### config.mk
export PLATFORM = ihp-sg13g2
export DESIGN_NAME = y86_ifetch
export DESIGN_NICKNAME = d
export VERILOG_FILES = /design/src/rtl/y86_ifetch_pkg.sv /design/src/rtl/cla32.sv /design/src/rtl/lpm_rom_irom.sv /design/src/rtl/mux4x32.sv /design/src/rtl/y86_ifetch.sv
export SDC_FILE = /design/constraint.sdc
export NUM_CORES = 1
export LEC_CHECK = 0
export ABC_AREA = 1
export BUFFER_PORTS_ARGS = -buffer_cell sg13g2_buf_4
export CAP_MARGIN = 20
export CORE_MARGIN = 18
export CORE_UTILIZATION = 35
export DETAILED_ROUTE_END_ITERATION = 16
export GPL_TIMING_DRIVEN = 0
export PLACE_DENSITY = 0.94
export SLEW_MARGIN = 20
export SYNTH_ARGS = -nofsm -noshare
export SYNTH_HDL_FRONTEND = slang
export SYNTH_SLANG_ARGS = --single-unit
### constraint.sdc
create_clock -name mem_clock -period 5.2 [get_ports mem_clock]
set_clock_uncertainty 0.05 [all_clocks]
set_input_delay 1.04 -clock mem_clock [delete_from_list [all_inputs] [get_ports mem_clock]]
set_output_delay 1.04 -clock mem_clock [all_outputs]
set_load 0.05 [all_outputs]
### src/rtl/y86_ifetch_pkg.sv
// y86_ifetch_pkg
// Shared constants for the Y86-to-MIPS instruction fetch stage: Y86 opcode
// bytes, MIPS opcode/funct fields, translated-instruction lengths and the
// Y86-to-MIPS register renumbering helper.
package y86_ifetch_pkg;

   localparam logic [7:0] Y86_IRMOVL = 8'h30;
   localparam logic [7:0] Y86_RMMOVL = 8'h40;
   localparam logic [7:0] Y86_MRMOVL = 8'h50;
   localparam logic [7:0] Y86_JMP    = 8'h70;
   localparam logic [7:0] Y86_ADDL   = 8'h60;
   localparam logic [7:0] Y86_NONE   = 8'h00;

   localparam logic [5:0] MIPS_ADDI      = 6'b001000;
   localparam logic [5:0] MIPS_SW        = 6'b101011;
   localparam logic [5:0] MIPS_LW        = 6'b100011;
   localparam logic [5:0] MIPS_J         = 6'b000010;
   localparam logic [5:0] MIPS_RTYPE     = 6'b000000;
   localparam logic [5:0] MIPS_FUNCT_ADD = 6'b100000;

   localparam logic [4:0] LEN_IMM = 5'd24;
   localparam logic [4:0] LEN_JMP = 5'd20;
   localparam logic [4:0] LEN_RR  = 5'd8;
   localparam logic [4:0] LEN_NOP = 5'd4;

   // Y86 register n maps to MIPS register (n+1) mod 16, so MIPS $0 stays free.
   function automatic logic [4:0] mips_reg(input logic [3:0] n);
      return {1'b0, n + 4'd1};
   endfunction

endpackage

### src/rtl/cla32.sv
// cla32
// 32-bit carry-lookahead adder built from eight 4-bit lookahead groups with a
// group-level generate/propagate chain. Carry-out is not needed by the fetch
// stage and is not produced.
// Ports:
//   i_a, i_b  operands
//   i_cin     carry in
//   o_sum     i_a + i_b + i_cin (mod 2^32)
module cla32 (
   input  logic [31:0] i_a,
   input  logic [31:0] i_b,
   input  logic        i_cin,
   output logic [31:0] o_sum
);

   logic [31:0] w_g;
   logic [31:0] w_p;
   logic [7:0]  w_grp_g;
   logic [7:0]  w_grp_p;
   logic [7:0]  w_grp_cin;

   assign w_g = i_a & i_b;
   assign w_p = i_a ^ i_b;

   // Group carries computed through a local accumulator so the chain is not
   // a self-referencing vector.
   always_comb begin
      logic c;
      c         = i_cin;
      w_grp_cin = '0;
      for (int j = 0; j < 8; j++) begin
         w_grp_cin[j] = c;
         c = w_grp_g[j] | (w_grp_p[j] & c);
      end
   end

   for (genvar j = 0; j < 8; j++) begin : g_grp
      logic [3:0] w_gg;
      logic [3:0] w_pp;
      logic [3:0] w_ci;
      logic       w_c0;

      assign w_gg = w_g[4*j +: 4];
      assign w_pp = w_p[4*j +: 4];
      assign w_c0 = w_grp_cin[j];

      assign w_grp_g[j] = w_gg[3] | (w_pp[3] & w_gg[2]) | (w_pp[3] & w_pp[2] & w_gg[1])
                        | (w_pp[3] & w_pp[2] & w_pp[1] & w_gg[0]);
      assign w_grp_p[j] = &w_pp;

      assign w_ci[0] = w_c0;
      assign w_ci[1] = w_gg[0] | (w_pp[0] & w_c0);
      assign w_ci[2] = w_gg[1] | (w_pp[1] & w_gg[0]) | (w_pp[1] & w_pp[0] & w_c0);
      assign w_ci[3] = w_gg[2] | (w_pp[2] & w_gg[1]) | (w_pp[2] & w_pp[1] & w_gg[0])
                     | (w_pp[2] & w_pp[1] & w_pp[0] & w_c0);

      assign o_sum[4*j +: 4] = w_pp ^ w_ci;
   end

endmodule

### src/rtl/lpm_rom_irom.sv
// lpm_rom_irom
// 64 x 64-bit instruction ROM with a registered read port.
// Ports:
//   i_clk   read-register clock
//   i_rst   synchronous active-high reset, clears the output word
//   i_addr  word address
//   o_q     registered ROM word
// The contents come from the ROM_INIT image loaded by the memory compiler /
// simulation environment; an empty ROM_INIT name yields an all-nop ROM.
module lpm_rom_irom #(
   parameter ROM_INIT = "irom.mif"
) (
   input  logic        i_clk,
   input  logic        i_rst,
   input  logic [5:0]  i_addr,
   output logic [63:0] o_q
);

   localparam bit ROM_PRELOADED = (ROM_INIT != '0);

   logic [63:0] r_mem [0:63];
   logic [63:0] r_q;

   always_ff @(posedge i_clk) begin
      if (i_rst)
         r_q <= '0;
      else
         r_q <= ROM_PRELOADED ? r_mem[i_addr] : '0;
   end

   assign o_q = r_q;

endmodule

### src/rtl/mux4x32.sv
// mux4x32
// 4-input 32-bit multiplexer.
// Ports:
//   i_d0..i_d3  data inputs
//   i_sel       select
//   o_y         selected input
module mux4x32 (
   input  logic [31:0] i_d0,
   input  logic [31:0] i_d1,
   input  logic [31:0] i_d2,
   input  logic [31:0] i_d3,
   input  logic [1:0]  i_sel,
   output logic [31:0] o_y
);

   always_comb begin
      o_y = i_d0;
      case (i_sel)
         2'd0: o_y = i_d0;
         2'd1: o_y = i_d1;
         2'd2: o_y = i_d2;
         2'd3: o_y = i_d3;
         default: o_y = i_d0;
      endcase
   end

endmodule

### src/rtl/y86_ifetch.sv
// y86_ifetch
// Instruction fetch for the Y86-on-MIPS pipeline: reads a 64-bit Y86 word,
// translates it into one MIPS instruction and forms the sequential/next PC.
// Ports:
//   mem_clock  ROM read-register clock
//   reset      synchronous active-high reset (clears the fetched word -> nop)
//   pc         current PC, pc[7:2] addresses the ROM
//   bpc/da/jpc branch, register-indirect and jump targets
//   pcsource   next-PC select (0 pc4, 1 bpc, 2 da, 3 jpc)
//   npc        next PC
//   pc4        pc + translated instruction length
//   ins        translated MIPS instruction
module y86_ifetch
   import y86_ifetch_pkg::*;
#(
   parameter ROM_INIT = "irom.mif"
) (
   input  logic        mem_clock,
   input  logic        reset,
   input  logic [31:0] pc,
   input  logic [31:0] bpc,
   input  logic [31:0] da,
   input  logic [31:0] jpc,
   input  logic [1:0]  pcsource,
   output logic [31:0] npc,
   output logic [31:0] pc4,
   output logic [31:0] ins
);

   logic [63:0] w_y;
   logic [4:0]  w_len;
   logic [31:0] w_ins;
   logic [31:0] w_pc4;
   logic [7:0]  w_op;
   logic        w_unused_y;

   lpm_rom_irom #(
      .ROM_INIT (ROM_INIT)
   ) u_rom (
      .i_clk  (mem_clock),
      .i_rst  (reset),
      .i_addr (pc[7:2]),
      .o_q    (w_y)
   );

   assign w_op       = w_y[47:40];
   assign w_unused_y = ^{w_y[63:48], w_y[23:16]};

   // Translator; first matching rule wins, everything else becomes a nop.
   always_comb begin
      w_ins = '0;
      w_len = LEN_NOP;
      if (w_op == Y86_IRMOVL) begin
         w_ins = {MIPS_ADDI, 5'd0, mips_reg(w_y[35:32]), 8'h00, w_y[31:24]};
         w_len = LEN_IMM;
      end else if (w_op == Y86_RMMOVL) begin
         w_ins = {MIPS_SW, mips_reg(w_y[35:32]), mips_reg(w_y[39:36]), 8'h00, w_y[31:24]};
         w_len = LEN_IMM;
      end else if (w_op == Y86_MRMOVL) begin
         w_ins = {MIPS_LW, mips_reg(w_y[35:32]), mips_reg(w_y[39:36]), 8'h00, w_y[31:24]};
         w_len = LEN_IMM;
      end else if (w_op == Y86_NONE && w_y[39:32] == Y86_JMP) begin
         w_ins = {MIPS_J, 18'd0, w_y[31:24]};
         w_len = LEN_JMP;
      end else if (w_op == Y86_NONE && w_y[15:8] == Y86_ADDL) begin
         w_ins = {MIPS_RTYPE, mips_reg(w_y[3:0]), mips_reg(w_y[7:4]),
                  mips_reg(w_y[3:0]), 5'd0, MIPS_FUNCT_ADD};
         w_len = LEN_RR;
      end
   end

   cla32 u_add (
      .i_a   (pc),
      .i_b   ({27'd0, w_len}),
      .i_cin (1'b0),
      .o_sum (w_pc4)
   );

   mux4x32 u_npc_mux (
      .i_d0  (w_pc4),
      .i_d1  (bpc),
      .i_d2  (da),
      .i_d3  (jpc),
      .i_sel (pcsource),
      .o_y   (npc)
   );

   assign ins = w_ins;
   assign pc4 = w_pc4;

endmodule

**Word level (Yosys, flattened, before mapping)**

Index checks and enable logic that the tools add are counted.

- Register bits: 48
- Output and inout bits: 96
- Logic and storage cells: 224

- $add $sub $neg: 4
- Eq/ne operators: 8
- Multiplexer cells: 11
- Bitwise gates (word level): 190
- Reduce and logical (&&, ||, !) cells: 10

Operators with widths:

| operator | number |
|---|---|
| $pmux 32 s4 | 1 |
| $and 1x1->1 | 108 |
| $mux 32 | 3 |
| $or 1x1->1 | 72 |
| $eq 8x7->1 const B | 4 |
| $xor 32x5->32 | 1 |
| $xor 4x4->4 | 8 |
| $and 31x5->31 | 1 |
| $mux 28 | 1 |
| $mux 25 | 1 |
| $reduce_and 4->1 | 6 |
| $mux 5 | 4 |
| $add 4x1->4 const B | 4 |
| $eq 8x6->1 const B | 1 |
| $logic_not 8->1 | 1 |
| $eq 2x2->1 const B | 2 |
| $mux 4 | 1 |
| $eq 2x1->1 const B | 1 |
| $logic_and 1x1->1 | 2 |
| $logic_not 2->1 | 1 |

**Depth between registers and ports, before layout**

Gate-level depths: netlist of the first run.

- Word-level depth: 28
- Mapped depth: 17
- Mapped depth without buffers: 17

**Cells and area by module**

Synthesis of the first run repeated with hierarchy kept, for this count alone.

- Cells, all modules: 648
- Area, all modules: 6226.9 µm²

By module, submodules not included:

| module | instances | cells each | area an instance (µm²) |
|---|---|---|---|
| mux4x32 | 1 | 278 | 2872.2 |
| cla32 | 1 | 195 | 1945.0 |
| y86_ifetch | 1 | 110 | 937.9 |
| lpm_rom_irom | 1 | 65 | 471.7 |

**Worst setup path after synthesis of the first run**

Ideal clock, no wire load.

- Path kind: in2out
- From: input port pc[2]
- To: output port npc[28]
- Arrival time: 3.707 ns
- Data required time: 4.110 ns
- Slack: 0.403 ns
- Cell stages on the path: 14
- Buffers on the path: 0
- Path through: nand2_2 -> nor3_2 -> nand4_1 -> nor3_2 -> nand4_1 -> nor3_2 -> nand4_1 -> nor3_2 -> nand4_1 -> nor3_2 -> nand3_1 -> xnor2_1 -> nand2_1 -> nand4_1

- Word-level cells in the longest chain between the ends: 19
- Elaborated cells on any way between the ends: 24
- Classes of those cells: 1 x mux; 23 x bitwise

RTL lines:

| item | RTL line | text |
|---|---|---|
| start: declaration | y86_ifetch.sv:20 | `input logic [31:0] pc,` |
| $and 31x5->31 or $xor 32x5->32 (tied branches) | cla32.sv:22, cla32.sv:23 |  |
| $and 1x1->1, on equally long branches | cla32.sv:47, cla32.sv:48 |  |
| $or 1x1->1 (tied with other cells) | cla32.sv:47 | `assign w_grp_g[j] = w_gg[3] \| (w_pp[3] & w_gg[2]) \| (w_pp[3] & w_pp[2] & w_gg[1])` |
| $or 1x1->1 or $and 1x1->1 (tied branches) | cla32.sv:47, cla32.sv:48 |  |
| $or 1x1->1 * | cla32.sv:48 | `\| (w_pp[3] & w_pp[2] & w_pp[1] & w_gg[0]);` |
| $and 1x1->1 * | cla32.sv:33 | `c = w_grp_g[j] \| (w_grp_p[j] & c);` |
| $or 1x1->1 * | cla32.sv:33 |  |
| $and 1x1->1 * | cla32.sv:33 |  |
| (+4 left out) | - |  |
| $or 1x1->1 * | cla32.sv:33 |  |
| $and 1x1->1 * | cla32.sv:33 |  |
| $or 1x1->1 * | cla32.sv:33 |  |
| $and 1x1->1 * | cla32.sv:33 |  |
| $or 1x1->1 * | cla32.sv:33 |  |
| $xor 4x4->4 * | cla32.sv:57 | `assign o_sum[4*j +: 4] = w_pp ^ w_ci;` |
| via pc4[28] | y86_ifetch.sv:26 | `output logic [31:0] pc4,` |
| $pmux 32 s4 * | mux4x32.sv:18 | `case (i_sel)` |
| end: declaration | y86_ifetch.sv:25 | `output logic [31:0] npc,` |

Mark *: on every way through the listed nets, which the timed path passes. The rest lies on a longest branch.

**Worst setup path in the final report of the first run**

- From: input port pc[2]
- To: output port npc[31]

- Word-level cells in the longest chain between the ends: 21
- Elaborated cells on any way between the ends: 26
- Classes of those cells: 1 x mux; 25 x bitwise

RTL lines:

| item | RTL line | text |
|---|---|---|
| $and 31x5->31 or $xor 32x5->32 (tied branches) | cla32.sv:22, cla32.sv:23 |  |
| $and 1x1->1, on equally long branches | cla32.sv:47, cla32.sv:48 |  |
| $or 1x1->1 (tied with other cells) | cla32.sv:47 |  |
| $or 1x1->1 or $and 1x1->1 (tied branches) | cla32.sv:47, cla32.sv:48 |  |
| $or 1x1->1 * | cla32.sv:48 |  |
| $and 1x1->1 * | cla32.sv:33 |  |
| $or 1x1->1 * | cla32.sv:33 |  |
| $and 1x1->1 * | cla32.sv:33 |  |
| (+5 left out) | - |  |
| $and 1x1->1 * | cla32.sv:33 |  |
| $or 1x1->1 * | cla32.sv:33 |  |
| $and 1x1->1 * | cla32.sv:33 |  |
| $or 1x1->1 * | cla32.sv:33 |  |
| $and 1x1->1 * | cla32.sv:55 | `\| (w_pp[2] & w_pp[1] & w_pp[0] & w_c0);` |
| $or 1x1->1 * | cla32.sv:55 |  |
| $xor 4x4->4 * | cla32.sv:57 |  |
| $pmux 32 s4 * | mux4x32.sv:18 |  |

Mark *: on every way between the ends. The rest lies on a longest branch, timed or not.

==> results.sh, run 1 <==
export IMPL_syn_area_per_cell_um2=8.46
export IMPL_core_area_um2=6630
export IMPL_finalHoldViolCount=0
export IMPL_cp_common_cell="nor3_2"
export IMPL_drc=0
export IMPL_p_comb_w=0.000249
export IMPL_timing_hold_ws_ns=2.26
export IMPL_pin_count=228
export IMPL_fin_util_pct=84.8
export IMPL_grt_pass1_vias=2562
export IMPL_largestPowerGroup="combinational logic"
export IMPL_sequentialPower_w=0
export IMPL_tapCellCount=0
export IMPL_power_per_cell_area_nw_per_um2=44.3
export IMPL_synthCells=292
export IMPL_hold_path_class="in2out"
export IMPL_via_count=2601
export IMPL_seqCellArea_um2=0
export IMPL_syn_to_final_growth_pct=128
export IMPL_p_int_w=0.000104
export IMPL_status="completed"
export IMPL_max_stage_delay_ns=0.25
export IMPL_portBuffers=194
export IMPL_dr_first_iter_drc_count=118
export IMPL_yosys_warnings=2
export IMPL_fin_ws_ns=0.269
export IMPL_cp_max_fo=5
export IMPL_die_w_um=120
export IMPL_wirelength_um=14000
export IMPL_tightest_slew_ns=0.242
export IMPL_p_seq_share_pct=0
export IMPL_drv_fanout=0
export IMPL_setup_viol=0
export IMPL_peakVddDrop_v=0.000457
export IMPL_fmax_mhz=203
export IMPL_synth_cell_type_count=15
export IMPL_design_seq_count=0
export IMPL_cp_arrival_ns=3.84
export IMPL_crit_path_end="npc[31]"
export IMPL_fin_area_um2=5620
export IMPL_maxCapViolCount=0
export IMPL_ys_seq_area_share_pct=0
export IMPL_max_slew_margin_pct=90.4
export IMPL_finalCriticalPeriod_ns=4.93
export IMPL_ant_nets=0
export IMPL_period_share_pct=94.8
export IMPL_synth_largest_area_cell="nand2_1"
export IMPL_first_pass_iters=4
export IMPL_grt_overflow=0
export IMPL_required_ns=4.11
export IMPL_grt_first_pass_wirelength_um=19700
export IMPL_worstHoldPathCells=3
export IMPL_place_congestion=0.608
export IMPL_cp_end_kind="primary output"
export IMPL_ys_top_cells_by_area="nand2_1, nand4_1, buf_1, xnor2_1, nor2_1"
export IMPL_netlist_area_um2=2470
export IMPL_die_h_um=120
export IMPL_hpwl_um=13100
export IMPL_drive_above_1_share_pct=38.3
export IMPL_startpoint="pc[2]"
export IMPL_wire_per_inst_um=26.3
export IMPL_vias_per_cell=4.89
export IMPL_sw_frac_of_total_pct=58.2
export IMPL_antenna_diode_count=0
export IMPL_power_switching_w=0.000145
export IMPL_crit_chain="buf_4, nand2_2, nor3_2, nand4_1, buf_2, nor3_2, nand4_1, nor3_2, nand4_1, nor3_2, nand4_1, nor3_2, nand3_1, nor3_2, nand3_1, nand2_2, nand2_1, nand2_1, buf_4"
export IMPL_setup_worst_path_start_class="input pin"
export IMPL_pre_cts_slack_ns=0.249
export IMPL_cts_resized=0
export IMPL_placed_area_um2=5600
export IMPL_synth_top_cell_area_share_pct=35.9
export IMPL_start_util_pct=37.2
export IMPL_power_w=0.000249
export IMPL_p_leak_nw=122
export IMPL_grt_util_all_layers_pct=12.6
export IMPL_antenna_found_initial=0
export IMPL_final_nets=666
export IMPL_crit_slowest_cell="nand4_1"
export IMPL_die_area_um2=14400
export IMPL_grt_max_degree=9
export IMPL_combPwrFrac_pct=100.0
export IMPL_clkbuf_count=0
export IMPL_core_rowCount=21
export IMPL_crit_type="in2out"
export IMPL_drv_slew=0
## timing repair
item / 4_1_cts / 5_1_grt
setup endpoints to repair: 0 / 3
setup buffers: 0 / 3
hold buffers: 0 / 0
## stage by stage
stage	TNS [ns]	std cells
after floorplan	0	323
after global placement	0	517
after detailed placement	0	529
after CTS	0	529
after global routing	-0.0239	532
final	0	532
## layout make-up
cell class                      instances  area [µm²]
Inverter                               23         125
Multi-Input combinational cell        222        2000
Buffer                                 46         336
Fill cell                             284        1010
Tie cell                               32         232
Timing Repair Buffer                  209        2930
## kinds of logic after synthesis
family	Yosys count	synth area share, %
AO/OA/AOI/OAI	9	4.25
AND/OR/NAND/NOR	191	63.9
buffers and inverters	69	18.7
other	1	0.294
XOR/XNOR	22	12.9
## cells in the final DEF, fill, tap and decap left out, drive strengths merged
master  Yosys  routed
inv        23      23
a221oi      2       2
nand2     124     124
xnor2      15      15
buf        46     255
nor2b       3       3
nand3       6       6
a22oi       7       7
tielo       1      32
xor2        7       7
nor2       21      21
nand4      31      31
nor3        6       6
## worst max-delay path, delay by kind of cell
family	cells	cell delay [ns]
and+or+nand+nor	16	2.48
buffers and inverters	3	0.32
## routing by layer
metal	share of wire [%]	routed length, µm	GRT usage (%)	vias to the layer above
Metal5	0	0	0	-
Metal2	52	7300	31.1	1171
Metal4	3.2	445	0.530	0
Metal1	-	-	-	1356
Metal3	45	6270	20.1	74
## how the worst min path moves through the flow
stage	startpoint	end	slack, ns
finish	pc[0]	pc4[0]	2.26
global route	pc[0]	pc4[0]	2.26
floorplan	pc[2]	pc4[2]	2.16
global placement	pc[0]	pc4[0]	2.25
detailed placement	pc[0]	pc4[0]	2.25
CTS	pc[0]	pc4[0]	2.25
## power groups by stage
stage | clock network (W) | logic, W | registers, W
detailed placement | 0 | 0.000246 | 0
CTS | 0 | 0.000247 | 0
global placement | 0 | 0.000240 | 0
global route | 0 | 0.000261 | 0
floorplan | 0 | 0.000128 | 0
## cell usage after synthesis (all sizes together)
library cell	n
nand2	124
buf	46
nand4	31
inv	23
nor2	21
xnor2	15
a22oi	7
xor2	7
nand3	6
nor3	6
nor2b	3
a221oi	2
tielo	1
Power figures use the tool's default switching activity.
==> inputs of run 2 (changes only) <==
CELL_PAD_IN_SITES_DETAIL_PLACEMENT = 1   (was default)
CELL_PAD_IN_SITES_GLOBAL_PLACEMENT = 1   (was default)
CORE_ASPECT_RATIO = 0.6   (was default)
CORE_UTILIZATION = 19   (was 35)
PLACE_DENSITY = 0.91   (was 0.94)
==> run 2 against run 1 <==
Effect of this change: sequential cell count stayed put; count of clock-buffer cells in the layout did not move; die area up 58%; maximum frequency up 0.30%; global-route usage is 3.5 points lower; non-clock buffer count grew 9; critical path type unchanged; critical endpoint unchanged; largest cell class unchanged.
==> results.sh, run 2 (synthesis gave the netlist of run 1 again) <==
export IMPL_status="completed"
export IMPL_cp_max_fo=5
export IMPL_crit_type="in2out"
export IMPL_final_nets=675
export IMPL_timing_hold_ws_ns=2.25
export IMPL_fillers=1035
export IMPL_hpwl_um=15200
export IMPL_combPwrFrac_pct=99.9
export IMPL_grt_overflow=0
export IMPL_sequentialPower_w=0
export IMPL_power_switching_w=0.000148
export IMPL_design_seq_count=0
export IMPL_largestPowerGroup="combinational logic"
export IMPL_dr_first_iter_drc_count=65
export IMPL_peakVddDrop_v=0.000520
export IMPL_layout_common_cells="buf_4, nand2_1, buf_1"
export IMPL_drv_slew=0
export IMPL_wire_per_inst_um=30.4
export IMPL_syn_to_final_growth_pct=130
export IMPL_finalHoldViolCount=0
export IMPL_grt_first_pass_wirelength_um=23000
export IMPL_portBuffers=194
export IMPL_start_util_pct=19.3
export IMPL_clkbuf_count=0
export IMPL_placed_area_um2=5600
export IMPL_fin_area_um2=5690
export IMPL_fin_ws_ns=0.284
export IMPL_period_share_pct=94.5
export IMPL_ant_nets=0
export IMPL_fin_util_pct=44.6
export IMPL_pin_count=228
export IMPL_pre_cts_slack_ns=-0.0753
export IMPL_cts_hold_repair_buffers=0
export IMPL_power_per_cell_area_nw_per_um2=44.3
export IMPL_cp_end_kind="primary output"
export IMPL_maxCapViolCount=0
export IMPL_core_rowCount=23
export IMPL_wl_metal3_um=7660
export IMPL_tightest_slew_ns=0.249
export IMPL_grt_max_degree=9
export IMPL_vias_per_cell=4.77
export IMPL_sw_frac_of_total_pct=58.7
export IMPL_drv_fanout=0
export IMPL_grt_util_all_layers_pct=9.13
export IMPL_wl_metal2_um=8590
export IMPL_max_slew_margin_pct=90.1
export IMPL_p_seq_share_pct=0
export IMPL_cts_resized=0
export IMPL_via_count=2580
export IMPL_drc=0
export IMPL_wirelength_um=16400
export IMPL_seqCellArea_um2=0
export IMPL_multi_input_area_um2=2000
export IMPL_p_leak_nw=430
export IMPL_antenna_diode_count=0
export IMPL_setup_worst_path_start_class="input pin"
export IMPL_route_metal4_wl_um=139
export IMPL_die_w_um=183
export IMPL_cp_arrival_ns=3.83
export IMPL_drive_above_1_share_pct=38.3
export IMPL_fmax_mhz=203
export IMPL_tapCellCount=0
export IMPL_place_congestion=0.607
export IMPL_core_area_um2=12800
export IMPL_required_ns=4.11
export IMPL_grt_pass1_vias=2842
export IMPL_die_area_um2=22800
export IMPL_finalCriticalPeriod_ns=4.92
export IMPL_p_comb_w=0.000252
export IMPL_die_h_um=124
export IMPL_setup_viol=0
export IMPL_p_int_w=0.000104
export IMPL_mostFrequentLayoutCell="buf_4"
export IMPL_hold_path_class="in2out"
export IMPL_power_w=0.000252
export IMPL_antenna_found_initial=0
export IMPL_first_pass_iters=4
run 2: cell types whose count changed in the layout (fill, tap and decap cells not counted):
cell / previous run / this run
buf_2: 2 / 5
buf_1: 59 / 65
run 2: area by class of cell:
type / count / share of cell area (%)
timing repair buffer: 218 / 52.7
tie: 32 / 4.08
multi-input combinational: 222 / 35.2
buffer: 46 / 5.90
inverter: 23 / 2.20
run 2: final timing paths:
check	from	endpoint	cells past startpoint
worst min-delay path	pc[1]	pc4[1]	3
worst max-delay path	pc[2]	npc[31]	22
run 2: critical path, cell delays in order:
cell and delay (ns):
buf_4 0.07, nand2_2 0.07, nor3_2 0.16, nand4_1 0.24, nor3_2 0.22, nand4_1 0.16
buf_2 0.12, nor3_2 0.14, nand4_1 0.13, buf_2 0.11, nor3_2 0.15, nand4_1 0.13
buf_2 0.12, nor3_2 0.20, nand3_1 0.13, buf_2 0.11, nor3_2 0.12, nand3_1 0.12
nand2_2 0.06, nand2_1 0.05, nand2_1 0.04, buf_4 0.13
run 2: power by group through the flow:
stage	Combinational [W]	Sequential, W	Clock, W
after detailed placement	0.000251	0	0
after floorplan	0.000128	0	0
after global placement	0.000243	0	0
after CTS	0.000252	0	0
after global routing	0.000266	0	0
run 2: what timing repair did:
item,in CTS,in global routing
endpoints found under the setup margin,2,8
setup buffers,2,10
pin swaps,1,6
run 2: layer usage:
layer / GRT usage (%) / vias up / share of wire [%]
Metal1: - / 1370 / -
Metal2: 21.4 / 1186 / 52
Metal3: 15.7 / 22 / 47
Metal4: 0.0199 / 2 / 0.85
Metal5: 0 / - / 0.29
run 2: through the flow:
stage	instances	TNS, ns
after CTS	531	0
after global placement	517	0
after detailed placement	529	-0.142
after global routing	541	-0.0453
after floorplan	323	0
final	541	0
==> inputs of run 3 (changes only) <==
BUFFER_PORTS_ARGS = default   (was -buffer_cell sg13g2_buf_4)
CORE_ASPECT_RATIO = default   (was 0.6)
CORE_UTILIZATION = 43   (was 19)
DONT_BUFFER_PORTS = 1   (was default)
PLACE_DENSITY = 0.95   (was 0.91)
SETUP_SLACK_MARGIN = 0.1   (was default)
clock period = 5.85 ns   (was 5.2 ns; I/O delays follow)
==> run 3 against run 2 <==
Effect of this change: sequential cell count unchanged; worst hold slack improved by 0.18 ns; global-route usage up 2.5 points; setup slack improved by 0.087 ns; via count is 27% lower; largest cell class is now multi-input combinational cells.
==> results.sh, run 3 (synthesis gave the netlist of run 1 again) <==
export IMPL_timing_hold_ws_ns=2.43
export IMPL_first_pass_iters=4
export IMPL_die_h_um=112
export IMPL_wirelength_um=11500
export IMPL_required_ns=4.63
export IMPL_syn_to_final_growth_pct=13.3
export IMPL_startpoint="pc[2]"
export IMPL_hold_path_class="in2out"
export IMPL_p_seq_share_pct=0
export IMPL_rsz0062_at_grt="false"
export IMPL_fin_util_pct=51.7
export IMPL_fillers=524
export IMPL_fin_area_um2=2800
export IMPL_ant_nets=0
export IMPL_place_congestion=0.591
export IMPL_drv_slew=0
export IMPL_cts_hold_repair_buffers=0
export IMPL_setup_viol=0
export IMPL_antenna_found_initial=0
export IMPL_wire_per_inst_um=34.0
export IMPL_dr_first_iter_drc_count=105
export IMPL_maxCapViolCount=0
export IMPL_portBuffers=0
export IMPL_grt_max_degree=9
export IMPL_setup_worst_path_start_class="input pin"
export IMPL_die_area_um2=12500
export IMPL_holdCritStartpoint="pc[2]"
export IMPL_peakVddDrop_v=0.000444
export IMPL_antenna_diode_count=0
export IMPL_largestPowerGroup="combinational logic"
export IMPL_crit_slowest_cell="xor2_1"
export IMPL_seqCellArea_um2=0
export IMPL_path_delay_family="simple AND/OR/NAND/NOR gates"
export IMPL_core_rowCount=19
export IMPL_drc=0
export IMPL_p_comb_w=0.000130
export IMPL_grt_first_pass_wirelength_um=15700
export IMPL_mostFrequentLayoutCell="nand2_1"
export IMPL_die_w_um=112
export IMPL_critPathBufInv=1
export IMPL_drv_fanout=0
export IMPL_crit_type="in2out"
export IMPL_cp_max_fo=5
export IMPL_via_count=1880
export IMPL_pin_count=228
export IMPL_layout_common_cells="nand2_1, buf_1, tielo"
export IMPL_cp_arrival_ns=4.26
export IMPL_period_share_pct=93.7
export IMPL_grt_pass1_vias=1906
export IMPL_crit_chain="nand2_2, nor3_2, nand4_1, nor3_2, nand4_1, nor3_2, nand4_1, nor3_2, nand4_1, buf_2, nor3_2, nand3_1, nor3_2, xor2_1, nand2_1, nand2_1"
export IMPL_tns_ns=0
export IMPL_placed_area_um2=2780
export IMPL_final_nets=471
export IMPL_status="completed"
export IMPL_sequentialPower_w=0
export IMPL_cts_resized=0
export IMPL_hpwl_um=10700
export IMPL_fmax_mhz=183
export IMPL_grt_overflow=0
export IMPL_sw_frac_of_total_pct=84.5
export IMPL_core_area_um2=5410
export IMPL_tapCellCount=0
export IMPL_design_seq_count=0
export IMPL_finalCriticalPeriod_ns=5.48
export IMPL_clkbuf_count=0
export IMPL_drive_above_1_share_pct=2.97
export IMPL_p_leak_nw=120
export IMPL_combPwrFrac_pct=99.9
export IMPL_max_stage_delay_ns=0.46
export IMPL_finalHoldViolCount=0
export IMPL_grt_util_all_layers_pct=11.6
export IMPL_start_util_pct=45.6
export IMPL_vias_per_cell=5.58
export IMPL_p_int_w=0.0000202
export IMPL_power_switching_w=0.000110
export IMPL_cp_end_kind="primary output"
export IMPL_max_slew_margin_pct=74.6
export IMPL_power_per_cell_area_nw_per_um2=46.6
export IMPL_tightest_slew_ns=0.637
export IMPL_cp_common_cell="nor3_2"
==> run 3: cell count changes in the layout (fill, tap and decap cells not counted) <==
cell / previous run / this run
buf_4: 194 / 0
buf_1: 65 / 58
buf_2: 5 / 2
==> run 3: per-layer routing <==
layer | up-vias | part of all wire [%] | global-route usage (%) | wire (µm)
Metal3 | 31 | 44 | 17.9 | 5070
Metal2 | 883 | 54 | 30.1 | 6250
Metal1 | 966 | - | - | -
Metal4 | 0 | 1.3 | 0 | 154
Metal5 | - | 0 | 0 | 0
==> run 3: power groups by stage <==
stage / registers, W / clock network, W / logic (W)
floorplan: 0 / 0 / 0.000114
global placement: 0 / 0 / 0.000125
detailed placement: 0 / 0 / 0.000129
CTS: 0 / 0 / 0.000129
global route: 0 / 0 / 0.000137
==> run 3: through the flow <==
step,total power (W),setup slack [ns],cells
3_5_place_dp,0.000129,0.324,335
6_report,0.000130,0.371,337
4_1_cts,0.000129,0.317,335
2_1_floorplan,0.000114,0.793,323
3_3_place_gp,0.000125,0.469,323
5_1_grt,0.000137,0.130,337
==> run 3: final cells by class <==
type / instances / area [µm²] / area share, %
multi-input combinational: 222 / 2000 / 71.5
inverter: 23 / 125 / 4.47
timing repair buffer: 14 / 103 / 3.70
buffer: 46 / 336 / 12.0
tie: 32 / 232 / 8.30
==> run 3: timing repair <==
action                                 CTS  global route
endpoints found under the hold margin    0             0
setup endpoints to repair                0             2
setup buffers                            0             2
==> run 3: worst paths after layout <==
check,to,slack [ns],depth (start not counted)
setup / recovery,npc[30],0.37,16
hold / removal,pc4[2],2.43,1
